The PDK used here is ASAP7 with modified .lib files: the timing, capacitance and power values were changed, while the .lef, .gds and wire RC files are unchanged. All results below are for the modified .lib, and differ from what the original PDK gives.

[src/rtl/aes_plat_pkg.sv]
// Shared types for the AES platform run sequencer: state encoding, counter width
// and saturating counter arithmetic.
package aes_plat_pkg;

  localparam int CNT_W = 32;

  typedef logic [CNT_W-1:0] cnt_t;

  typedef enum logic [2:0] {
    ST_IDLE,
    ST_ARM,
    ST_RUN,
    ST_DRAIN,
    ST_CHECK,
    ST_ERR,
    ST_DONE
  } seq_state_t;

  function automatic cnt_t sat_add32(input cnt_t a, input cnt_t b);
    logic [CNT_W:0] sum;
    sum = {1'b0, a} + {1'b0, b};
    return sum[CNT_W] ? '1 : sum[CNT_W-1:0];
  endfunction

endpackage

[src/rtl/seq_watchdog.sv]
// Idle-cycle detector: counts enabled cycles since the last clear and pulses
// expire in the cycle the count reaches LIMIT.
module seq_watchdog
  import aes_plat_pkg::*;
#(
  parameter int LIMIT = 256
) (
  input  logic clk,
  input  logic rst,
  input  logic clear,
  input  logic enable,
  output logic expire
);

  localparam cnt_t LAST = cnt_t'(LIMIT - 1);

  cnt_t r_count;

  always_ff @(posedge clk or posedge rst) begin
    if (rst) begin
      r_count <= '0;
    end else if (clear) begin
      r_count <= '0;
    end else if (enable && (r_count != LAST)) begin
      r_count <= r_count + 1'b1;
    end
  end

  // Fires on the cycle that would take the count to LIMIT, so the owner can leave
  // its state exactly LIMIT quiet cycles after the last clear.
  assign expire = enable && !clear && (r_count == LAST);

endmodule

[src/rtl/aes_test_sequencer.sv]
// Run-level controller for the AES platform: runs one or two enc/dec phases,
// tallies scoreboard deltas per phase and aborts on stalled progress.
module aes_test_sequencer
  import aes_plat_pkg::*;
#(
  parameter int VECTORS        = 1024,
  parameter int SETTLE_CYCLES  = 256,
  parameter int TIMEOUT_CYCLES = 5_000_000
) (
  input  logic        clk,
  input  logic        rst,
  input  logic        start,
  input  logic        both_modes,
  input  logic        enc_first,
  input  logic [31:0] total,
  input  logic [31:0] correct,
  output logic        work,
  output logic        enc,
  output logic        busy,
  output logic        done,
  output logic        pass,
  output logic        timeout,
  output logic        phase,
  output logic [31:0] run_total,
  output logic [31:0] run_errors
);

  seq_state_t r_state, w_state_next;
  logic r_both, r_enc, r_phase, r_pass, r_timeout, r_done;
  cnt_t r_base_t, r_base_c, r_total_prev, r_run_total, r_run_errors;
  cnt_t w_dt, w_dc, w_phase_err, w_sum_total, w_sum_err;
  logic w_total_chg, w_active, w_draining, w_wd_expire, w_quiet_expire, w_next_phase;

  assign w_dt         = total - r_base_t;
  assign w_dc         = correct - r_base_c;
  // An inconsistent scoreboard (more matches than results) counts as a clean phase.
  assign w_phase_err  = (w_dc > w_dt) ? '0 : (w_dt - w_dc);
  assign w_sum_total  = sat_add32(r_run_total, w_dt);
  assign w_sum_err    = sat_add32(r_run_errors, w_phase_err);
  assign w_total_chg  = (total != r_total_prev);
  assign w_active     = (r_state == ST_RUN) || (r_state == ST_DRAIN);
  assign w_draining   = (r_state == ST_DRAIN);
  assign w_next_phase = r_both && !r_phase;

  seq_watchdog #(.LIMIT(TIMEOUT_CYCLES)) u_timeout_wd (
    .clk    (clk),
    .rst    (rst),
    .clear  (w_total_chg || !w_active),
    .enable (w_active),
    .expire (w_wd_expire)
  );

  seq_watchdog #(.LIMIT(SETTLE_CYCLES)) u_quiet_wd (
    .clk    (clk),
    .rst    (rst),
    .clear  (w_total_chg || !w_draining),
    .enable (w_draining),
    .expire (w_quiet_expire)
  );

  always_comb begin
    w_state_next = r_state;
    work         = 1'b0;
    busy         = 1'b1;
    case (r_state)
      ST_IDLE, ST_DONE: begin
        busy = 1'b0;
        if (start) w_state_next = ST_ARM;
      end
      ST_ARM: w_state_next = ST_RUN;
      ST_RUN: begin
        work = 1'b1;
        if (w_wd_expire) w_state_next = ST_ERR;
        else if (w_dt >= cnt_t'(VECTORS)) w_state_next = ST_DRAIN;
      end
      ST_DRAIN: begin
        if (w_wd_expire) w_state_next = ST_ERR;
        else if (w_quiet_expire) w_state_next = ST_CHECK;
      end
      ST_CHECK: w_state_next = w_next_phase ? ST_ARM : ST_DONE;
      ST_ERR:   w_state_next = ST_DONE;
      default:  w_state_next = ST_IDLE;
    endcase
  end

  always_ff @(posedge clk or posedge rst) begin
    if (rst) begin
      r_state      <= ST_IDLE;
      r_both       <= 1'b0;
      r_enc        <= 1'b1;
      r_phase      <= 1'b0;
      r_pass       <= 1'b0;
      r_timeout    <= 1'b0;
      r_done       <= 1'b0;
      r_base_t     <= '0;
      r_base_c     <= '0;
      r_total_prev <= '0;
      r_run_total  <= '0;
      r_run_errors <= '0;
    end else begin
      r_state      <= w_state_next;
      r_total_prev <= total;
      r_done       <= (w_state_next == ST_DONE) && (r_state != ST_DONE);
      case (r_state)
        ST_IDLE, ST_DONE: begin
          if (start) begin
            r_both       <= both_modes;
            r_enc        <= enc_first;
            r_phase      <= 1'b0;
            r_pass       <= 1'b0;
            r_timeout    <= 1'b0;
            r_run_total  <= '0;
            r_run_errors <= '0;
          end
        end
        ST_ARM: begin
          r_base_t <= total;
          r_base_c <= correct;
        end
        ST_CHECK: begin
          r_run_total  <= w_sum_total;
          r_run_errors <= w_sum_err;
          if (w_next_phase) begin
            r_phase <= 1'b1;
            r_enc   <= ~r_enc;
          end else begin
            r_pass <= (w_sum_err == '0);
          end
        end
        ST_ERR: begin
          r_run_total  <= w_sum_total;
          r_run_errors <= w_sum_err;
          r_timeout    <= 1'b1;
          r_pass       <= 1'b0;
        end
        default: ;
      endcase
    end
  end

  assign enc        = r_enc;
  assign done       = r_done;
  assign pass       = r_pass;
  assign timeout    = r_timeout;
  assign phase      = r_phase;
  assign run_total  = r_run_total;
  assign run_errors = r_run_errors;

endmodule
[config.mk]
export PLATFORM = asap7
export DESIGN_NAME = aes_test_sequencer
export DESIGN_NICKNAME = d
export VERILOG_FILES = /design/src/rtl/aes_plat_pkg.sv /design/src/rtl/seq_watchdog.sv /design/src/rtl/aes_test_sequencer.sv
export SDC_FILE = /design/constraint.sdc
export NUM_CORES = 1
export LEC_CHECK = 0
export BUFFER_PORTS_ARGS = -buffer_cell BUFx2_ASAP7_75t_R
export CAP_MARGIN = 20
export CORE_MARGIN = 1.2
export CORE_UTILIZATION = 47
export CORNER = WC
export DETAILED_ROUTE_END_ITERATION = 16
export GPL_TIMING_DRIVEN = 1
export PLACE_DENSITY = 0.8
export SLEW_MARGIN = 20
export SYNTH_ARGS = -nofsm -noshare
export SYNTH_HDL_FRONTEND = slang
export SYNTH_HIERARCHICAL = 1
export SYNTH_MINIMUM_KEEP_SIZE = 0
export SYNTH_SLANG_ARGS = --single-unit
export WC_NLDM_LIB_FILES = /design/modified/asap7sc7p5t_AO_RVT_SS_nldm_211120.lib /design/modified/asap7sc7p5t_INVBUF_RVT_SS_nldm_220122.lib /design/modified/asap7sc7p5t_OA_RVT_SS_nldm_211120.lib /design/modified/asap7sc7p5t_SIMPLE_RVT_SS_nldm_211120.lib /design/modified/asap7sc7p5t_SEQ_RVT_SS_nldm_220123.lib
[constraint.sdc]
# times in ps, capacitances in fF
create_clock -name clk -period 1630 [get_ports clk]
set_input_delay 163 -clock clk [delete_from_list [all_inputs] [get_ports clk]]
set_output_delay 163 -clock clk [all_outputs]
set_load 5 [all_outputs]
[asap7_excerpts/config.mk]
# Some lines of asap7/config.mk
# The design's config.mk overrides what is set with ?=.
export DONT_USE_CELLS          = *x1p*_ASAP7* *xp*_ASAP7*
export DONT_USE_CELLS          += SDF* ICG*
export IO_PLACER_H             ?= M4
export IO_PLACER_V             ?= M5
export PLACE_DENSITY ?= 0.60
export MIN_ROUTING_LAYER       ?= M2
export MIN_CLK_ROUTING_LAYER   ?= M4
export MAX_ROUTING_LAYER       ?= M7
[asap7_excerpts/tech.lef]
# Some lines of asap7/lef/asap7_tech_1x_201209.lef
LAYER M1
  TYPE ROUTING ;
  DIRECTION VERTICAL ;
  PITCH 0.036 ;
  WIDTH 0.018 ;
END M1
LAYER M2
  TYPE ROUTING ;
  DIRECTION HORIZONTAL ;
  WIDTH 0.018 ;
  PITCH 0.045 0.036 ;
END M2
LAYER M3
  TYPE ROUTING ;
  DIRECTION VERTICAL ;
  PITCH 0.036 ;
  WIDTH 0.018 ;
END M3
LAYER M4
  TYPE ROUTING ;
  DIRECTION HORIZONTAL ;
  PITCH 0.048 ;
  WIDTH 0.024 ;
END M4
LAYER M5
  TYPE ROUTING ;
  DIRECTION VERTICAL ;
  PITCH 0.048 ;
  WIDTH 0.024 ;
END M5
LAYER M6
  TYPE ROUTING ;
  DIRECTION HORIZONTAL ;
  PITCH 0.064 ;
  WIDTH 0.032 ;
END M6
LAYER M7
  TYPE ROUTING ;
  DIRECTION VERTICAL ;
  PITCH 0.064 ;
  WIDTH 0.032 ;
  TYPE ROUTING ;
  DIRECTION VERTICAL ;
END M7
# Some lines of asap7/lef/asap7sc7p5t_28_R_1x_220121a.lef
SITE asap7sc7p5t
  CLASS CORE ;
  SIZE 0.054 BY 0.270 ;
END asap7sc7p5t
[asap7_excerpts/setRC.tcl]
# Some lines of asap7/setRC.tcl
# Resistance in kohm and capacitance in fF, per um of wire. Final timing uses extracted values instead.
set_layer_rc -layer M2 -resistance 4.62311E-02 -capacitance 1.84542E-01
set_layer_rc -layer M3 -resistance 3.63251E-02 -capacitance 1.53955E-01
set_layer_rc -layer M4 -resistance 2.03083E-02 -capacitance 1.89434E-01
set_layer_rc -layer M5 -resistance 1.93005E-02 -capacitance 1.71593E-01
set_layer_rc -layer M6 -resistance 1.18619E-02 -capacitance 1.76146E-01
set_layer_rc -layer M7 -resistance 1.25311E-02 -capacitance 1.47030E-01
set_wire_rc -signal -resistance 3.23151E-02 -capacitance 1.73323E-01
set_wire_rc -clock -resistance 5.13971E-02 -capacitance 1.44549E-01
[asap7_excerpts/modified/cells.lib]
/* modified .lib (not the original values) */
/* Excerpt of the modified library that the flow read. It holds, for a selection of cell families,
   the type with the most total area after synthesis of run 1. Some cells of the worst setup path
   after synthesis of run 1 are included. Delay tables are given for some arcs of that path, cut to
   the rows and columns near its slews and loads. Where several tables fit an arc's edges, the
   slowest sets its delay; tables that set no delay on this path are left out. Further tables are
   examples, with their first few index points only. All files have the units and conditions of the
   first. Everything else is left out. */
/* /design/modified/asap7sc7p5t_AO_RVT_SS_nldm_211120.lib (modified) */
library (asap7sc7p5t_AO_RVT_SS_nldm_211120) {
  delay_model : table_lookup;
  capacitive_load_unit (1,ff);
  leakage_power_unit : "1pW";
  time_unit : "1ps";
  voltage_unit : "1V";
  nom_voltage : 0.63;
  lu_table_template (delay_template_7x7_x1) {
    variable_1 : input_net_transition;
    variable_2 : total_output_net_capacitance;
  }
  power_lut_template (power_template_7x7_x1) {
    variable_1 : input_transition_time;
    variable_2 : total_output_net_capacitance;
  }
  cell (AO21x1_ASAP7_75t_R) {
    area : 0.08748;
    leakage_power () {
      value : 829.696;
    }
    pin (Y) {
      direction : output;
      function : "(A1 * A2) + (B)";
      timing () {
        related_pin : "B";
        timing_sense : positive_unate;
        timing_type : combinational;
        when : "(!A1 * A2)";
        cell_fall (delay_template_7x7_x1) {
          index_1 ("5, 10, 20");
          index_2 ("0.72, 1.44");
          values ( \
            "21.2799, 24.4313", \
            "22.1384, 25.2811", \
            "23.7325, 26.883" \
          );
        }
      }
      internal_power () {
        related_pin : "B";
        when : "(!A1 * !A2)";
        rise_power (power_template_7x7_x1) {
          index_1 ("5, 10");
          index_2 ("0.72, 1.44, 2.88");
          values ( \
            "0.0767877, 0.0793067, 0.0812318", \
            "0.0745634, 0.0771799, 0.0792869" \
          );
        }
      }
    }
    pin (A1) {
      direction : input;
      capacitance : 0.4682;
    }
    pin (A2) {
      direction : input;
      capacitance : 0.480709;
    }
    pin (B) {
      direction : input;
      capacitance : 0.481518;
    }
  }
}
/* /design/modified/asap7sc7p5t_INVBUF_RVT_SS_nldm_220122.lib (modified) */
library (asap7sc7p5t_INVBUF_RVT_SS_nldm_211120) {
  lu_table_template (delay_template_7x7_x1) {
    variable_1 : input_net_transition;
    variable_2 : total_output_net_capacitance;
  }
  cell (BUFx2_ASAP7_75t_R) {
    area : 0.0729;
    leakage_power () {
      value : 1301.27;
    }
    pin (Y) {
      direction : output;
      function : "A";
      timing () {
        related_pin : "A";
        timing_sense : positive_unate;
        timing_type : combinational;
        cell_fall (delay_template_7x7_x1) {
          index_1 ("5, 10");
          index_2 ("2.88, 5.76");
          values ( \
            "23.6062, 29.3729", \
            "24.8013, 30.5762" \
          );
        }
      }
    }
    pin (A) {
      direction : input;
      capacitance : 0.359615;
    }
  }
  cell (INVx1_ASAP7_75t_R) {
    area : 0.04374;
    leakage_power () {
      value : 374.794;
    }
    pin (Y) {
      direction : output;
      function : "!A";
      timing () {
        related_pin : "A";
        timing_sense : negative_unate;
        timing_type : combinational;
        cell_rise (delay_template_7x7_x1) {
          index_1 ("5, 10");
          index_2 ("0.72, 1.44");
          values ( \
            "11.5258, 16.963", \
            "13.5784, 19.0531" \
          );
        }
      }
    }
    pin (A) {
      direction : input;
      capacitance : 0.422499;
    }
  }
}
/* /design/modified/asap7sc7p5t_OA_RVT_SS_nldm_211120.lib (modified) */
library (asap7sc7p5t_OA_RVT_SS_nldm_211120) {
  lu_table_template (delay_template_7x7_x1) {
    variable_1 : input_net_transition;
    variable_2 : total_output_net_capacitance;
  }
  cell (OA21x2_ASAP7_75t_R) {
    area : 0.10206;
    leakage_power () {
      value : 1048.19;
    }
    pin (Y) {
      direction : output;
      function : "(A1 * B) + (A2 * B)";
    }
    pin (A1) {
      direction : input;
      capacitance : 0.482225;
    }
    pin (A2) {
      direction : input;
      capacitance : 0.510349;
    }
    pin (B) {
      direction : input;
      capacitance : 0.499712;
    }
  }
  cell (OA31x2_ASAP7_75t_R) {
    area : 0.2187;
    pin (Y) {
      direction : output;
      function : "(A1 * B1) + (A2 * B1) + (A3 * B1)";
      timing () {
        related_pin : "B1";
        timing_sense : positive_unate;
        timing_type : combinational;
        when : "(A1 * !A2 * !A3)";
        cell_fall (delay_template_7x7_x1) {
          index_1 ("10, 20");
          index_2 ("1.44, 2.88, 5.76");
          values ( \
            "42.5906, 48.8312, 58.5941", \
            "46.1435, 52.3844, 62.1435" \
          );
        }
      }
    }
    pin (A1) {
      direction : input;
      capacitance : 0.771881;
    }
    pin (A2) {
      direction : input;
      capacitance : 0.775884;
    }
    pin (A3) {
      direction : input;
      capacitance : 0.943845;
    }
    pin (B1) {
      direction : input;
      capacitance : 0.438189;
    }
  }
}
/* /design/modified/asap7sc7p5t_SIMPLE_RVT_SS_nldm_211120.lib (modified) */
library (asap7sc7p5t_SIMPLE_RVT_SS_nldm_211120) {
  lu_table_template (delay_template_7x7_x1) {
    variable_1 : input_net_transition;
    variable_2 : total_output_net_capacitance;
  }
  power_lut_template (power_template_7x7_x1) {
    variable_1 : input_transition_time;
    variable_2 : total_output_net_capacitance;
  }
  cell (AND2x2_ASAP7_75t_R) {
    area : 0.08748;
    leakage_power () {
      value : 1445.41;
    }
    pin (Y) {
      direction : output;
      function : "(A * B)";
      timing () {
        related_pin : "B";
        timing_sense : positive_unate;
        timing_type : combinational;
        cell_fall (delay_template_7x7_x1) {
          index_1 ("10, 20");
          index_2 ("1.44, 2.88");
          values ( \
            "24.1067, 27.8693", \
            "26.9669, 30.7275" \
          );
        }
      }
    }
    pin (A) {
      direction : input;
      capacitance : 0.456446;
    }
    pin (B) {
      direction : input;
      capacitance : 0.500196;
    }
  }
  cell (MAJx2_ASAP7_75t_R) {
    area : 0.13122;
    leakage_power () {
      value : 1156.98;
    }
    pin (Y) {
      direction : output;
      function : "(A * B) + (A * C) + (B * C)";
      timing () {
        related_pin : "B";
        timing_sense : positive_unate;
        timing_type : combinational;
        when : "(A * !C)";
        cell_fall (delay_template_7x7_x1) {
          index_1 ("20, 40");
          index_2 ("1.44, 2.88, 5.76");
          values ( \
            "35.6387, 39.7307, 46.3892", \
            "40.1031, 44.2584, 50.9307" \
          );
        }
      }
    }
    pin (A) {
      direction : input;
      capacitance : 0.561439;
    }
    pin (B) {
      direction : input;
      capacitance : 1.05669;
    }
    pin (C) {
      direction : input;
      capacitance : 0.891447;
    }
  }
  cell (NAND2x1_ASAP7_75t_R) {
    area : 0.08748;
    leakage_power () {
      value : 622.139;
    }
    pin (Y) {
      direction : output;
      function : "(!A) + (!B)";
      timing () {
        related_pin : "A";
        timing_sense : negative_unate;
        timing_type : combinational;
        cell_rise (delay_template_7x7_x1) {
          index_1 ("5, 10, 20");
          index_2 ("0.72, 1.44");
          values ( \
            "10.4164, 13.7193", \
            "11.5605, 14.8918", \
            "14.0223, 17.3334" \
          );
        }
      }
    }
    pin (A) {
      direction : input;
      capacitance : 0.887903;
    }
    pin (B) {
      direction : input;
      capacitance : 0.887466;
    }
  }
  cell (NOR2x1_ASAP7_75t_R) {
    area : 0.08748;
    leakage_power () {
      value : 743.892;
    }
    pin (Y) {
      direction : output;
      function : "(!A * !B)";
      timing () {
        related_pin : "A";
        timing_sense : negative_unate;
        timing_type : combinational;
        cell_rise (delay_template_7x7_x1) {
          index_1 ("5, 10");
          index_2 ("0.72, 1.44, 2.88");
          values ( \
            "17.0125, 22.6857, 33.9081", \
            "19.0037, 24.7189, 35.9874" \
          );
        }
      }
    }
    pin (A) {
      direction : input;
      capacitance : 0.968411;
    }
    pin (B) {
      direction : input;
      capacitance : 0.984324;
    }
  }
  cell (OR2x2_ASAP7_75t_R) {
    area : 0.08748;
    pin (Y) {
      direction : output;
      function : "(A) + (B)";
      timing () {
        related_pin : "B";
        timing_sense : positive_unate;
        timing_type : combinational;
        cell_fall (delay_template_7x7_x1) {
          index_1 ("10, 20, 40");
          index_2 ("1.44, 2.88");
          values ( \
            "43.166, 49.4324", \
            "46.5539, 52.835", \
            "54.0434, 60.2749" \
          );
        }
      }
    }
    pin (A) {
      direction : input;
      capacitance : 0.421;
    }
    pin (B) {
      direction : input;
      capacitance : 0.433271;
    }
  }
  cell (OR3x1_ASAP7_75t_R) {
    area : 0.08748;
    leakage_power () {
      value : 552.8;
    }
    pin (Y) {
      direction : output;
      function : "(A) + (B) + (C)";
    }
    pin (A) {
      direction : input;
      capacitance : 0.488769;
    }
    pin (B) {
      direction : input;
      capacitance : 0.454704;
    }
    pin (C) {
      direction : input;
      capacitance : 0.455167;
    }
  }
  cell (TIEHIx1_ASAP7_75t_R) {
    area : 0.04374;
    leakage_power () {
      value : 0.688397;
    }
    pin (H) {
      direction : output;
      function : "1";
    }
  }
  cell (XNOR2x2_ASAP7_75t_R) {
    area : 0.16038;
    leakage_power () {
      value : 1869.58;
    }
    pin (Y) {
      direction : output;
      function : "(A * B) + (!A * !B)";
      internal_power () {
        related_pin : "B";
        when : "!A";
        rise_power (power_template_7x7_x1) {
          index_1 ("5, 10");
          index_2 ("1.44, 2.88");
          values ( \
            "0.220134, 0.223275", \
            "0.21812, 0.221195" \
          );
        }
      }
    }
    pin (A) {
      direction : input;
      capacitance : 0.667621;
    }
    pin (B) {
      direction : input;
      capacitance : 0.635505;
    }
  }
  cell (XOR2x2_ASAP7_75t_R) {
    area : 0.16038;
    pin (Y) {
      direction : output;
      function : "(A * !B) + (!A * B)";
      timing () {
        related_pin : "A";
        timing_sense : positive_unate;
        timing_type : combinational;
        when : "!B";
        cell_fall (delay_template_7x7_x1) {
          index_1 ("10, 20");
          index_2 ("2.88, 5.76, 11.52");
          values ( \
            "32.6829, 38.9855, 49.8072", \
            "34.6679, 40.9702, 51.7942" \
          );
        }
      }
    }
    pin (A) {
      direction : input;
      capacitance : 0.626969;
    }
    pin (B) {
      direction : input;
      capacitance : 0.666855;
    }
  }
}
/* /design/modified/asap7sc7p5t_SEQ_RVT_SS_nldm_220123.lib (modified) */
library (asap7sc7p5t_SEQ_RVT_SS_nldm_220123) {
  lu_table_template (delay_template_7x7) {
    variable_1 : input_net_transition;
    variable_2 : total_output_net_capacitance;
  }
  power_lut_template (passive_power_template_7x1) {
    variable_1 : input_transition_time;
  }
  cell (DFFASRHQNx1_ASAP7_75t_R) {
    area : 0.37908;
    leakage_power () {
      value : 2082.28;
    }
    pin (QN) {
      direction : output;
      function : "IQN";
      timing () {
        related_pin : "CLK";
        timing_sense : non_unate;
        timing_type : rising_edge;
        cell_rise (delay_template_7x7) {
          index_1 ("5, 10, 20");
          index_2 ("0.72, 1.44, 2.88");
          values ( \
            "76.1652, 84.3773, 97.9946", \
            "78.0256, 86.2526, 99.866", \
            "81.7811, 90.0159, 103.631" \
          );
        }
      }
    }
    pin (CLK) {
      direction : input;
      capacitance : 0.351525;
      internal_power () {
        when : "(!D * !RESETN * !SETN * !QN)";
        rise_power (passive_power_template_7x1) {
          index_1 ("5, 10");
          values ( \
            "0.167692, 0.16645" \
          );
        }
      }
    }
    pin (D) {
      direction : input;
      capacitance : 0.427527;
    }
    pin (RESETN) {
      direction : input;
      capacitance : 0.57026;
    }
    pin (SETN) {
      direction : input;
      capacitance : 0.831392;
    }
    ff (IQN,IQNN) {
      clear : "!SETN";
      clocked_on : "CLK";
      next_state : "!D";
      preset : "!RESETN";
    }
  }
}
The following results are with the modified .lib, not the original.
* Word level (Yosys, flattened, before mapping)
Cells that the tools add are included.
** Word-level totals
- Memories kept :: 0
- Memory bits (writable) :: 0
- Bits of input ports :: 69
- ROM bits :: 0
- Logic and storage cells :: 99
- Output and inout port bits :: 71
- Bits in latches :: 0
- Flip-flop bits (word level) :: 233
** Cells by class
- Muxes and demuxes :: 28
- Equal/unequal tests :: 16
- Divide/modulo/power cells :: 0
- Reductions and logical operators :: 31
- $lt $le $gt $ge :: 2
- Shift operators :: 0
- Add/subtract/negate cells :: 7
- Multipliers :: 0
- Bitwise gates (word level) :: 1
** Operators with widths (count)
- 32-bit 2-to-1 mux :: 8
- 32-bit one-hot mux with 2 select lines :: 2
- 32-bit subtractor :: 3
- 32-bit by 32-bit adder with 33-bit output :: 2
- 32-bit by 1-bit adder with 32-bit output, second input constant :: 2
- 32-bit by 23-bit == test with 1-bit output, second input constant :: 1
- 32-bit by 8-bit == test with 1-bit output, second input constant :: 1
- 32-bit by 11-bit greater-or-equal comparator with 1-bit output, second input constant :: 1
- 32-bit > comparator :: 1
- 32-bit zero test :: 1
- 32-bit by 23-bit inequality test with 1-bit output, second input constant :: 1
- 32-bit inequality test :: 1
- 32-bit by 8-bit inequality test with 1-bit output, second input constant :: 1
- 3-bit 2-to-1 mux :: 6
- 3-bit one-hot mux with 6 select lines :: 1
- 3-bit == test, second input constant :: 4
- 2-bit nonzero test :: 5
- 1-bit logical AND :: 8
- 1-bit 2-to-1 mux :: 7
- 3-bit by 2-bit == test with 1-bit output, second input constant :: 2
- 2-bit inequality test, second input constant :: 3
- 1-bit one-hot mux with 2 select lines :: 3
- 2-bit AND reduction :: 3
- 3-bit AND reduction :: 2
- other kinds (9) :: 16

* Logic depth before layout (Yosys ltp)
Gate-level depths: netlist of run 1.
- Word-level depth :: 11
- Gate-level depth with buffers :: 36
- Gate-level depth less buffers :: 29

* Hierarchy
Netlist of run 1, hierarchy kept.
** By module, submodules not included
- aes_test_sequencer :: times used 1, cells each 2563, area each 320.133 um2, sequential area each 64.065 um2
- seq_watchdog (u_timeout_wd) :: times used 1, cells each 281, area each 36.071 um2, sequential area each 12.131 um2
- seq_watchdog (u_quiet_wd) :: times used 1, cells each 161, area each 25.253 um2, sequential area each 12.131 um2

* Worst setup path after synthesis of run 1
No wires, ideal clock.
- Path type :: in2reg
- Start point :: in total[8]
- End point :: reg r_pass (netlist: pass)
- Setup time :: 40.2 ps
- Path buffers :: 6
- Stages :: 33
- Setup slack :: 19.5 ps
- Required time :: 1589.8 ps
- Data arrival time :: 1570.3 ps
- Path through :: BUFx2 > XOR2x2 > OA211x2 > OR2x2 > OA21x2 > OA211x2 > OR5x1 > OA211x2 > BUFx6f > OR4x1 > MAJx2 > OA31x2 > OR3x1 > BUFx6f > AND2x4 > BUFx12f > AND2x4 > BUFx2 > BUFx2 > NOR2x1 > FAx1 > OR2x2 > MAJx2 > AO21x1 > AO21x1 > AO32x1 > AND2x2 > XNOR2x2 > OR3x1 > OR4x1 > OR5x1 > OR5x1 > OAI22x1
** Between the ends
- Longest elaborated chain between the ends :: 8
- Elaborated cells on any way between the ends :: 9
- Classes of those cells :: add/sub (3); order compare (1); mux (4); reduce/logical (1)
** Ends and longest elaborated chain
- start, declared :: RTL line aes_test_sequencer.sv:15 : input logic [31:0] total,
- 32-bit subtractor (*) :: RTL line aes_test_sequencer.sv:34 : assign w_dt = total - r_base_t;
- 32-bit subtractor or 32-bit > comparator (tied branches) :: RTL line aes_test_sequencer.sv:37 : assign w_phase_err = (w_dc > w_dt) ? '0 : (w_dt - w_dc);
- 32-bit 2-to-1 mux (*) :: RTL line aes_test_sequencer.sv:37
- 32-bit by 32-bit adder with 33-bit output (*) :: RTL line aes_plat_pkg.sv:21 : sum = {1'b0, a} + {1'b0, b};
- 32-bit 2-to-1 mux (*) :: RTL line aes_plat_pkg.sv:22 : return sum[CNT_W] ? '1 : sum[CNT_W-1:0];
- 32-bit zero test (*) :: RTL line aes_test_sequencer.sv:127 : r_pass <= (w_sum_err == '0);
- 1-bit 2-to-1 mux (*) :: RTL line aes_test_sequencer.sv:123 : if (w_next_phase) begin
- 1-bit one-hot mux with 3 select lines (*) :: RTL line aes_test_sequencer.sv:104 : case (r_state)
- end signal, assigned :: RTL line aes_test_sequencer.sv:127
- end, declared :: RTL line aes_test_sequencer.sv:29 : logic r_both, r_enc, r_phase, r_pass, r_timeout, r_done;
Mark *: on every way between the ends. The rest lies on a longest branch, timed or not. The select of a mux whose other input is x is not followed.
A chain may end at the register's enable or synchronous reset.

* Worst setup path in the final report of run 1
- Start point :: reg r_base_t[6]
- End point :: reg r_pass (netlist: pass)
** Between the ends
- Longest elaborated chain between the ends :: 8
- Elaborated cells on any way between the ends :: 9
- Classes of those cells :: add/sub (3); order compare (1); mux (4); reduce/logical (1)
** Ends and longest elaborated chain
- start, declared :: RTL line aes_test_sequencer.sv:30 : cnt_t r_base_t, r_base_c, r_total_prev, r_run_total, r_run_errors;
- start signal, assigned :: RTL line aes_test_sequencer.sv:117 : r_base_t <= total;
- 32-bit subtractor (*) :: RTL line aes_test_sequencer.sv:34
- 32-bit subtractor or 32-bit > comparator (tied branches) :: RTL line aes_test_sequencer.sv:37
- 32-bit 2-to-1 mux (*) :: RTL line aes_test_sequencer.sv:37
- 32-bit by 32-bit adder with 33-bit output (*) :: RTL line aes_plat_pkg.sv:21
- 32-bit 2-to-1 mux (*) :: RTL line aes_plat_pkg.sv:22
- 32-bit zero test (*) :: RTL line aes_test_sequencer.sv:127
- 1-bit 2-to-1 mux (*) :: RTL line aes_test_sequencer.sv:123
- 1-bit one-hot mux with 3 select lines (*) :: RTL line aes_test_sequencer.sv:104
Marked as above.

* The excerpt's cells in the synthesized netlist of run 1
** Cells by type
- DFFASRHQNx1 :: count 233, total area 88.326 um2
- XNOR2x2 :: count 207, total area 33.199 um2
- AO21x1 :: count 230, total area 20.120 um2
- OA21x2 :: count 173, total area 17.656 um2
- AND2x2 :: count 195, total area 17.059 um2
- NAND2x1 :: count 194, total area 16.971 um2
- BUFx2 :: count 228, total area 16.621 um2
- XOR2x2 :: count 103, total area 16.519 um2
- OR3x1 :: count 159, total area 13.909 um2
- MAJx2 :: count 101, total area 13.253 um2
- NOR2x1 :: count 95, total area 8.311 um2
- INVx1 :: count 182, total area 7.961 um2
- OR2x2 :: count 84, total area 7.348 um2
- OA31x2 :: count 12, total area 2.624 um2
- TIEHIx1 :: count 3, total area 0.131 um2
- other types (33) :: count 806, total area 101.448 um2
- all cells :: count 3005, total area 381.457 um2

* Worst setup path after synthesis of run 1, arc by arc
No wires, ideal clock.
** Start of the path
- Path type :: in2reg
- Arrival at the input port :: 163.0 ps
** Arc by arc
- BUFx2 :: pins A -> Y, edges fall -> fall, slew at the input 0.0 ps, fanout 7, load capacitance 3.68 fF, arc delay 24.0 ps, arrival at the output 187.0 ps
- XOR2x2 :: pins A -> Y, edges fall -> fall, slew at the input 18.7 ps, fanout 7, load capacitance 4.04 fF, arc delay 37.0 ps, arrival at the output 224.0 ps
- OA211x2 :: pins B -> Y, edges fall -> fall, slew at the input 22.1 ps, fanout 3, load capacitance 1.71 fF, arc delay 60.0 ps, arrival at the output 284.0 ps
- OR2x2 :: pins B -> Y, edges fall -> fall, slew at the input 26.1 ps, fanout 2, load capacitance 1.49 fF, arc delay 49.1 ps, arrival at the output 333.1 ps
- OA21x2 :: pins A2 -> Y, edges fall -> fall, slew at the input 21.5 ps, fanout 2, load capacitance 1.43 fF, arc delay 41.1 ps, arrival at the output 374.2 ps
- OA211x2 :: pins A2 -> Y, edges fall -> fall, slew at the input 18.0 ps, fanout 3, load capacitance 1.77 fF, arc delay 53.9 ps, arrival at the output 428.1 ps
- OR5x1 :: pins E -> Y, edges fall -> fall, slew at the input 26.5 ps, fanout 1, load capacitance 0.34 fF, arc delay 85.1 ps, arrival at the output 513.3 ps
- OA211x2 :: pins B -> Y, edges fall -> fall, slew at the input 26.2 ps, fanout 1, load capacitance 0.79 fF, arc delay 57.5 ps, arrival at the output 570.8 ps
- BUFx6f :: pins A -> Y, edges fall -> fall, slew at the input 21.4 ps, fanout 9, load capacitance 4.40 fF, arc delay 22.7 ps, arrival at the output 593.5 ps
- OR4x1 :: pins A -> Y, edges fall -> fall, slew at the input 10.8 ps, fanout 1, load capacitance 1.06 fF, arc delay 64.5 ps, arrival at the output 658.0 ps
- MAJx2 :: pins B -> Y, edges fall -> fall, slew at the input 31.2 ps, fanout 3, load capacitance 1.98 fF, arc delay 39.7 ps, arrival at the output 697.7 ps
- OA31x2 :: pins B1 -> Y, edges fall -> fall, slew at the input 16.4 ps, fanout 4, load capacitance 2.45 fF, arc delay 49.2 ps, arrival at the output 746.9 ps
- [9 not listed]
- OR2x2 :: pins A -> Y, edges fall -> fall, slew at the input 53.6 ps, fanout 1, load capacitance 0.89 fF, arc delay 53.9 ps, arrival at the output 1096.1 ps
- MAJx2 :: pins C -> Y, edges fall -> fall, slew at the input 20.4 ps, fanout 1, load capacitance 0.48 fF, arc delay 31.5 ps, arrival at the output 1127.6 ps
- AO21x1 :: pins B -> Y, edges fall -> fall, slew at the input 10.7 ps, fanout 2, load capacitance 1.01 fF, arc delay 23.5 ps, arrival at the output 1151.1 ps
- AO21x1 :: pins B -> Y, edges fall -> fall, slew at the input 12.3 ps, fanout 2, load capacitance 0.90 fF, arc delay 23.3 ps, arrival at the output 1174.4 ps
- AO32x1 :: pins A3 -> Y, edges fall -> fall, slew at the input 11.7 ps, fanout 2, load capacitance 0.98 fF, arc delay 32.8 ps, arrival at the output 1207.2 ps
- AND2x2 :: pins B -> Y, edges fall -> fall, slew at the input 14.4 ps, fanout 3, load capacitance 2.11 fF, arc delay 27.1 ps, arrival at the output 1234.3 ps
- XNOR2x2 :: pins A -> Y, edges fall -> fall, slew at the input 15.0 ps, fanout 2, load capacitance 0.94 fF, arc delay 29.0 ps, arrival at the output 1263.3 ps
- OR3x1 :: pins A -> Y, edges fall -> fall, slew at the input 11.5 ps, fanout 1, load capacitance 0.47 fF, arc delay 47.3 ps, arrival at the output 1310.6 ps
- OR4x1 :: pins D -> Y, edges fall -> fall, slew at the input 19.6 ps, fanout 1, load capacitance 0.39 fF, arc delay 68.0 ps, arrival at the output 1378.7 ps
- OR5x1 :: pins C -> Y, edges fall -> fall, slew at the input 22.6 ps, fanout 1, load capacitance 0.39 fF, arc delay 80.8 ps, arrival at the output 1459.4 ps
- OR5x1 :: pins D -> Y, edges fall -> fall, slew at the input 26.9 ps, fanout 1, load capacitance 0.93 fF, arc delay 91.0 ps, arrival at the output 1550.4 ps
- OAI22x1 :: pins A1 -> Y, edges fall -> rise, slew at the input 34.2 ps, fanout 1, load capacitance 0.43 fF, arc delay 19.9 ps, arrival at the output 1570.3 ps
** End of the path
- Data arrival time :: 1570.3 ps
- Required time :: 1589.8 ps
- Setup slack :: 19.5 ps

The following results are with the modified .lib, not the original.
==> results.ini, run 1 <==
[sta]
min_period_ps=1532
setup_violations=0
period_share_pct=93.96
max_freq_ghz=0.6529
skew_ps=10.16
final.setup.tns_ps=0
hold_violations=0
setup_ws_ps=98.45
relSlewSlack_pct=24.86
rsz0062_at_grt=no
worst_pin_slew_ps=240.4
drv_slew=0

[clock_tree]
cts.clk_slew.worst_paths_ps=14
cts_buffers=20
clockRootBuffer=BUFx8
htree_levels=1
post-cts-setup-buffers=0
ctsResizeCount=0
clockBufferDepth=3
postCtsHoldBufs=0
clk_latency_ps=88
tritoncts=built
cts_sinks=233

[synth]
synth_top_area_cell=DFFASRHQNx1
syn-mean-instance-area_um2=0.1269
syn_inst=3005
synthArstFlopShare_pct=100.0
synth-seq-cells=233
synth.top_cell.area_share_pct=23.15
synth_area_um2=381.5
synth.area.top_cells=DFFASRHQNx1 (23%), XNOR2x2 (8.7%), AO21x1 (5.3%)
synth_warnings=34
ys_seq_area_share_pct=23.15
synth_ff_type=DFFASRHQNx1
yosys-top-cells-count=DFFASRHQNx1 (233), AO21x1 (230), BUFx2 (228)
yosysMostFrequentCell=DFFASRHQNx1
synth.distinct_cells=48

[grt]
grt_start_max_net_pins=121
grt_pass1_wl_um=13760
grt_pass1_vias=25317
grt_overflow=0
grtUsageTotal_pct=11.02

[setup_path]
worst_ep_required_time_ps=1676
path_class=register to register
critPathArrivalTime_ps=1577
endpoint_kind=register
r2r_cells=27
worst-path-max-fanout=13
cp-start-kind=register

[detailed_routing]
wl_um=9115
drtIter0Drc=825
vias=29588
route.detailed.drc=0
dr.pass1.iters=4
detail-route-antenna-nets=0
routed_via_density=8.576
wl_per_cell_um=2.642

[placed_design]
pre_cts_slack_ps=51.28
gp_congestion=0.6404
port_buffers=139
dp_hpwl_um=7235

[floorplan]
pin_count=140
die_y_um=30.89
die_area_um2=954.1
die_w_um=30.89
core-area_um2=797.6
rows=104
start_util_pct=47.83

[cells_and_area]
nets=3250
final_util_pct=50.54
syn2layout_area_growth_pct=5.668
num_antenna_cells=0
fill_cells=4067
drive_gt1_share_pct=38.88

[worst_hold_path]
whs_path_depth=1
worst_hold_path_type=primary input to register

[job]
drv_cap=0

[status]
status=finished clean

path summary, 6_finish.rpt:
check | from | to | slack (ps)
worst max-delay path | r_base_t[6] | pass | 98
worst min-delay path | total[6] | r_total_prev[6] | 79
worst max register to register | r_base_t[6] | pass | 98
worst min register to register | u_timeout_wd/r_count[9] | u_timeout_wd/r_count[9] | 87
max in group asynchronous | rst | r_base_c[18] | 1320
min in group asynchronous | rst | done | 118
layout by cell type, fill, tap and decap left out, types with 6 or more instances in the layout:
master       count
OR2x2           84
AOI22x1         13
NOR2x1          95
AND4x1          58
XOR2x2         103
OR4x1           58
NAND2x1        194
AOI21x1         72
AOI211x1        26
AOI221x1        13
OR5x1           29
AND5x1          22
NAND3x1         14
OAI22x1          9
AO211x2         21
OA31x2          12
BUFx2          140
AND2x2         195
AO221x1         42
OA211x2        111
AND3x1         105
TIEHIx1        233
BUFx16f         20
AO31x2          11
AO32x1          37
FAx1             6
AO21x1         230
XNOR2x2        207
DFFASRHQNx1    233
INVx1          179
OAI21x1         70
AO22x1          21
NOR3x1          28
BUFx6f          19
OA22x2           9
OR3x1          159
OA21x2         173
MAJx2          101
through the flow:
step / instance area (µm²) / instances / hold WS (ps)
6_report: 403.1 / 3450 / 78.59
5_1_grt: 403.1 / 3450 / 73.03
4_1_cts: 402.4 / 3448 / 70.63
3_5_place_dp: 393.6 / 3412 / 86.00
3_3_place_gp: 393.4 / 3410 / 83.73
2_1_floorplan: 391.5 / 3235 / 78.26
registers in the layout (all words and copies together) (netlist names):
name                  count
u_quiet_wd/r_count       32
u_timeout_wd/r_count     32
r_total_prev             32
r_base_c                 32
pass                      1
timeout                   1
r_both                    1
done                      1
r_base_t                 32
r_state                   3
enc                       1
phase                     1
run_errors               32
run_total                32
area by class of cell:
type / instances / area, µm² / share of cell area [%]
multi-input cells: 2342 / 266.3 / 66.07
flip-flops and latches: 233 / 88.33 / 21.91
repair buffers: 162 / 13.72 / 3.404
tie cells: 233 / 10.19 / 2.528
inverters: 183 / 8.092 / 2.008
well taps: 261 / 7.611 / 1.888
clock buffers: 24 / 6.751 / 1.675
clock inverters: 12 / 2.070 / 0.5136
critical path: stages (launching register included):
cell and delay (ps):
DFFASRHQNx1 111, OA211x2 77, OA211x2 56, OR2x2 50, OA21x2 42, OA211x2 58
OR5x1 88, OA211x2 79, OR4x1 77, MAJx2 41, OA31x2 51, OR3x1 67
AND2x4 39, AO21x1 32, NOR2x1 32, FAx1 39, OR2x2 56, MAJx2 33
AO21x1 25, AO21x1 24, AO32x1 37, AND2x2 29, XNOR2x2 30, OR3x1 48
OR4x1 69, OR5x1 82, OR5x1 93, OAI22x1 21
layer usage:
| metal | GRT usage [%] | wire [µm] | vias to the layer above |
|---|---|---|---|
| M5 | 2.104 | 277 | 2 |
| M2 | 25.51 | 3166 | 16514 |
| M1 | - | - | 10794 |
| M6 | 0 | 3 | 0 |
| M7 | 0 | 0 | - |
| M3 | 23.01 | 4538 | 2095 |
| M4 | 2.857 | 1128 | 183 |
kinds of logic (layout without fill, tap and decap cells):
| logic type | Yosys count | in the layout | synth area share [%] |
|---|---|---|---|
| adders and majority gates | 107 | 107 | 3.795 |
| other | 3 | 233 | 0.03440 |
| buffers and inverters | 427 | 381 | 6.995 |
| xor gates and xnor gates | 313 | 313 | 13.17 |
| DFF | 233 | 233 | 23.15 |
| and+or+nand+nor | 1045 | 1045 | 25.69 |
| AOI/OAI and AO/OA | 877 | 877 | 27.16 |
Power of run 1 is left out: the tool's default activity adds up to more than one toggle a clock period on the data nets, which glitch-free logic cannot reach.
==> run 2: changes to the inputs <==
--- a/config.mk
+++ b/config.mk
@@ -5,14 +5,14 @@
 export SDC_FILE = /design/constraint.sdc
 export NUM_CORES = 1
 export LEC_CHECK = 0
-export BUFFER_PORTS_ARGS = -buffer_cell BUFx2_ASAP7_75t_R
+export BUFFER_PORTS_ARGS = -buffer_cell BUFx4_ASAP7_75t_R
 export CAP_MARGIN = 20
 export CORE_MARGIN = 1.2
 export CORE_UTILIZATION = 47
 export CORNER = WC
 export DETAILED_ROUTE_END_ITERATION = 16
 export GPL_TIMING_DRIVEN = 1
-export PLACE_DENSITY = 0.8
+export PLACE_DENSITY = 0.78
 export SLEW_MARGIN = 20
 export SYNTH_ARGS = -nofsm -noshare
 export SYNTH_HDL_FRONTEND = slang
==> constraint.sdc (replaced) <==
# times in ps, capacitances in fF
create_clock -name clk -period 1690 [get_ports clk]
set_input_delay 169 -clock clk [delete_from_list [all_inputs] [get_ports clk]]
set_output_delay 169 -clock clk [all_outputs]
set_load 5 [all_outputs]
The following results are with the modified .lib, not the original.
==> results.ini, run 2 (same netlist as run 1, synthesis figures left out) <==
[detailed_routing]
wl_um=9188
vias=29653
route.detailed.drc=0
wl_per_cell_um=2.667
routed_via_density=8.608
m2_length_um=3269
detail-route-antenna-nets=0
route.m3.wl_um=4625
drtIter0Drc=654
route.m4.wl_um=1045
dr.pass1.iters=4

[job]
drv_cap=0

[sta]
min_period_ps=1525
final.setup.tns_ps=0
setup_violations=0
hold_ws_ps=87.17
worst_pin_slew_ps=237.1
max_freq_ghz=0.6558
skew_ps=9.392
rsz0062_at_grt=no
relSlewSlack_pct=25.91
hold_violations=0
drv_slew=0
period_share_pct=90.23

[setup_path]
cp-start-kind=register
r2r_cells=27
worst_ep_required_time_ps=1736
rr_endpoint=pass
endpoint_kind=register
r2r_slack_ps=165
r2r_start=r_base_t[6]
path_class=register to register
worst-path-max-fanout=9
critPathArrivalTime_ps=1570

[worst_hold_path]
holdPathEnd=pass
hold_path_startpoint=pass
whs_path_depth=1
worst_hold_path_type=register to register

[grt]
grtUsageTotal_pct=11.10
grt_pass1_wl_um=13840
grt_pass1_vias=25374
grt_start_max_net_pins=101
grt_overflow=0

[clock_tree]
ctsResizeCount=0
clockBufferDepth=3
cts_buffers=20
cts_sinks=233
clockRootBuffer=BUFx8
cts.clk_slew.worst_paths_ps=14
postCtsHoldBufs=0
post-cts-setup-buffers=0
tritoncts=built
clk_latency_ps=87
htree_levels=1

[placed_design]
port_buffers=139
dp.cells=3410
dp_hpwl_um=7283
gp_congestion=0.6401

[floorplan]
core-area_um2=797.6
die_y_um=30.89
die_area_um2=954.1
die_w_um=30.89
rows=104
pin_count=140
start_util_pct=47.83

[status]
status=finished clean

[cells_and_area]
fin_cells=3445
drive_gt1_share_pct=38.79
nets=3247
final_cell_mix=DFFASRHQNx1 (233), TIEHIx1 (233), AO21x1 (230), XNOR2x2 (207), AND2x2 (195)
syn2layout_area_growth_pct=6.513
num_antenna_cells=0
final_util_pct=50.94

-- run 2: cell types whose count changed in the layout (fill, tap and decap cells not counted), moves of 2 or more --
| cell | previous run | this run |
|---|---|---|
| BUFx2 | 140 | 1 |
| INVx5 | 4 | 2 |
| BUFx4 | 0 | 139 |
| BUFx3 | 2 | 0 |
| BUFx12f | 1 | 3 |
| CKINVDCx5p33 | 4 | 2 |
-- run 2: critical path, cell delays in order, from the launching register on --
cell,delay [ps]
DFFASRHQNx1,111
OA211x2,77
OA211x2,57
OR2x2,50
OA21x2,42
OA211x2,59
OR5x1,87
OA211x2,79
OR4x1,80
MAJx2,41
OA31x2,51
OR3x1,68
AND2x4,31
AO21x1,29
NOR2x1,32
FAx1,39
OR2x2,55
MAJx2,33
AO21x1,25
AO21x1,24
AO32x1,35
AND2x2,29
XNOR2x2,30
OR3x1,48
OR4x1,71
OR5x1,83
OR5x1,92
OAI22x1,21
-- run 2: how the worst max path moves through the flow --
stage / start / end
after detailed placement: total[6] / pass
after global placement: total[6] / pass
final: r_base_t[6] / pass
after global routing: r_base_t[6] / pass
after floorplan: total[8] / pass
after CTS: r_base_t[6] / pass
-- run 2: metal layers --
layer / global-route usage [%] / part of all wire [%]
M6: 0 / 0
M3: 23.41 / 50
M2: 25.93 / 36
M4: 2.511 / 11
M5: 1.901 / 2.7
M7: 0 / 0
-- run 2: per-stage QoR --
| stage | worst slack [ps] | cell area, µm² |
|---|---|---|
| floorplan | 73.48 | 391.5 |
| finish | 165.1 | 406.3 |
| detailed placement | 108.3 | 397.5 |
| global placement | 116.1 | 397.5 |
| global route | 141.3 | 406.3 |
| CTS | 172.8 | 406.0 |
-- run 2: area by class of cell --
| cell class | count | area (µm²) |
|---|---|---|
| Clock inverter | 7 | 1.094 |
| Inverter | 183 | 8.092 |
| Clock buffer | 27 | 7.392 |
| Tie cell | 233 | 10.19 |
| Sequential cell | 233 | 88.33 |
| Multi-Input combinational cell | 2342 | 266.3 |
| Timing Repair Buffer | 159 | 17.28 |
| Tap cell | 261 | 7.611 |
| Fill cell | 4195 | 391.3 |
Power of run 2 is left out for the same reason.
==> run 3: changes to the inputs <==
==> constraint.sdc (replaced) <==
# times in ps, capacitances in fF
create_clock -name clk -period 1835 [get_ports clk]
set_input_delay 183.5 -clock clk [delete_from_list [all_inputs] [get_ports clk]]
set_output_delay 183.5 -clock clk [all_outputs]
set_load 5 [all_outputs]
The following results are with the modified .lib, not the original.
==> results.ini, run 3 (same netlist as run 1, synthesis figures left out) <==
[floorplan]
die_area_um2=954.1
start_util_pct=47.83
die_y_um=30.89
pin_count=140
rows=104
die_w_um=30.89
core-area_um2=797.6

[cells_and_area]
final_cell_mix=DFFASRHQNx1 (233), TIEHIx1 (233), AO21x1 (230), XNOR2x2 (207), AND2x2 (195)
drive_gt1_share_pct=38.73
syn2layout_area_growth_pct=6.177
num_antenna_cells=0
nets=3242

[clock_tree]
clk_latency_ps=87
tritoncts=built
htree_levels=1
cts_sinks=233
cts.clk_slew.worst_paths_ps=14
clockRootBuffer=BUFx8
postCtsHoldBufs=0
cts_buffers=20
post-cts-setup-buffers=0
ctsResizeCount=0
clockBufferDepth=3

[setup_path]
worst-path-max-fanout=40
cp-start-kind=register
cp_slowest_cell=DFFASRHQNx1
crit_buf_inv=1
crit_path_end=pass
r2r_cells=28
cp_top_family=simple AND/OR/NAND/NOR gates
rr_endpoint=pass
slowest_delay_ps=112
crit_path_frequent_cell=OA211x2
worst_ep_required_time_ps=1882
r2r_start=r_base_t[6]
path_class=register to register
r2r_slack_ps=212
path_depth=28
critPathArrivalTime_ps=1669
endpoint_kind=register
startpoint=r_base_t[6]

[detailed_routing]
route.m3.wl_um=4424
drtIter0Drc=731
wl_per_cell_um=2.603
vias=29333
route.detailed.drc=0
highest_layer=M6
detail-route-antenna-nets=0
route.m4.wl_um=1061
dr.pass1.iters=4
routed_via_density=8.522
wl_um=8961
m2_length_um=3230

[sta]
period_share_pct=88.42
hold_violations=0
max_freq_ghz=0.6163
final.setup.tns_ps=0
rsz0062_at_grt=no
worst_pin_slew_ps=222.5
drv_slew=0
setup_violations=0
hold_ws_ps=84.60
skew_ps=9.555
relSlewSlack_pct=30.47
min_period_ps=1623

[placed_design]
gp_congestion=0.6148
dp_hpwl_um=7112
port_buffers=139

[grt]
grt_pass1_vias=24869
grtUsageTotal_pct=10.83
grt_start_max_net_pins=99
grt_pass1_wl_um=13520
grt_overflow=0

[status]
status=finished clean

[job]
drv_cap=0

[worst_hold_path]
worst_hold_path_type=register to register

[run 3: changes by cell type in the layout (fill, tap and decap cells not counted), sizes merged]
cell,change
BUF,-1
CKINVDC,-2
[run 3: per-stage QoR]
step / utilization (%) / instances / setup WS, ps / instance area (µm²)
floorplan: - / 3235 / 204.0 / 391.5
global placement: 49.76 / 3406 / 149.0 / 396.9
detailed placement: 49.76 / 3406 / 142.1 / 396.9
CTS: 50.78 / 3442 / 224.9 / 405.0
global route: 50.78 / 3442 / 178.3 / 405.0
finish: 50.78 / 3442 / 212.4 / 405.0
[run 3: how the worst min path moves through the flow]
stage	from	endpoint	slack, ps	cells past startpoint
2_1_floorplan	pass	pass	78	1
3_3_place_gp	pass	pass	83	1
3_5_place_dp	pass	pass	84	1
4_1_cts	pass	pass	84	1
5_1_grt	pass	pass	86	1
6_report	pass	pass	85	1
[run 3: metal layers]
| metal | vias up | GRT usage, % |
|---|---|---|
| M1 | 10778 | - |
| M2 | 16360 | 26.02 |
| M3 | 2031 | 22.40 |
| M4 | 162 | 2.319 |
| M5 | 2 | 1.801 |
| M6 | 0 | 0 |
| M7 | - | 0 |
[run 3: worst register-to-register path: cells and delay by family (launching register included)]
family / cells / stage delay (ps)
xor+xnor: 1 / 30
simple gates: 13 / 822
flops: 1 / 112
fa+ha+maj: 3 / 120
buf+inv: 1 / 28
compound gates: 10 / 471
[run 3: layout make-up]
cell class | instances | area (µm²)
clock buffer | 31 | 7.727
clock inverter | 5 | 0.3791
fill | 4042 | 392.6
inverter | 183 | 8.092
multi-input combinational | 2342 | 266.3
sequential | 233 | 88.33
tap | 261 | 7.611
tie | 233 | 10.19
timing repair buffer | 154 | 16.37
Power of run 3 is left out for the same reason.
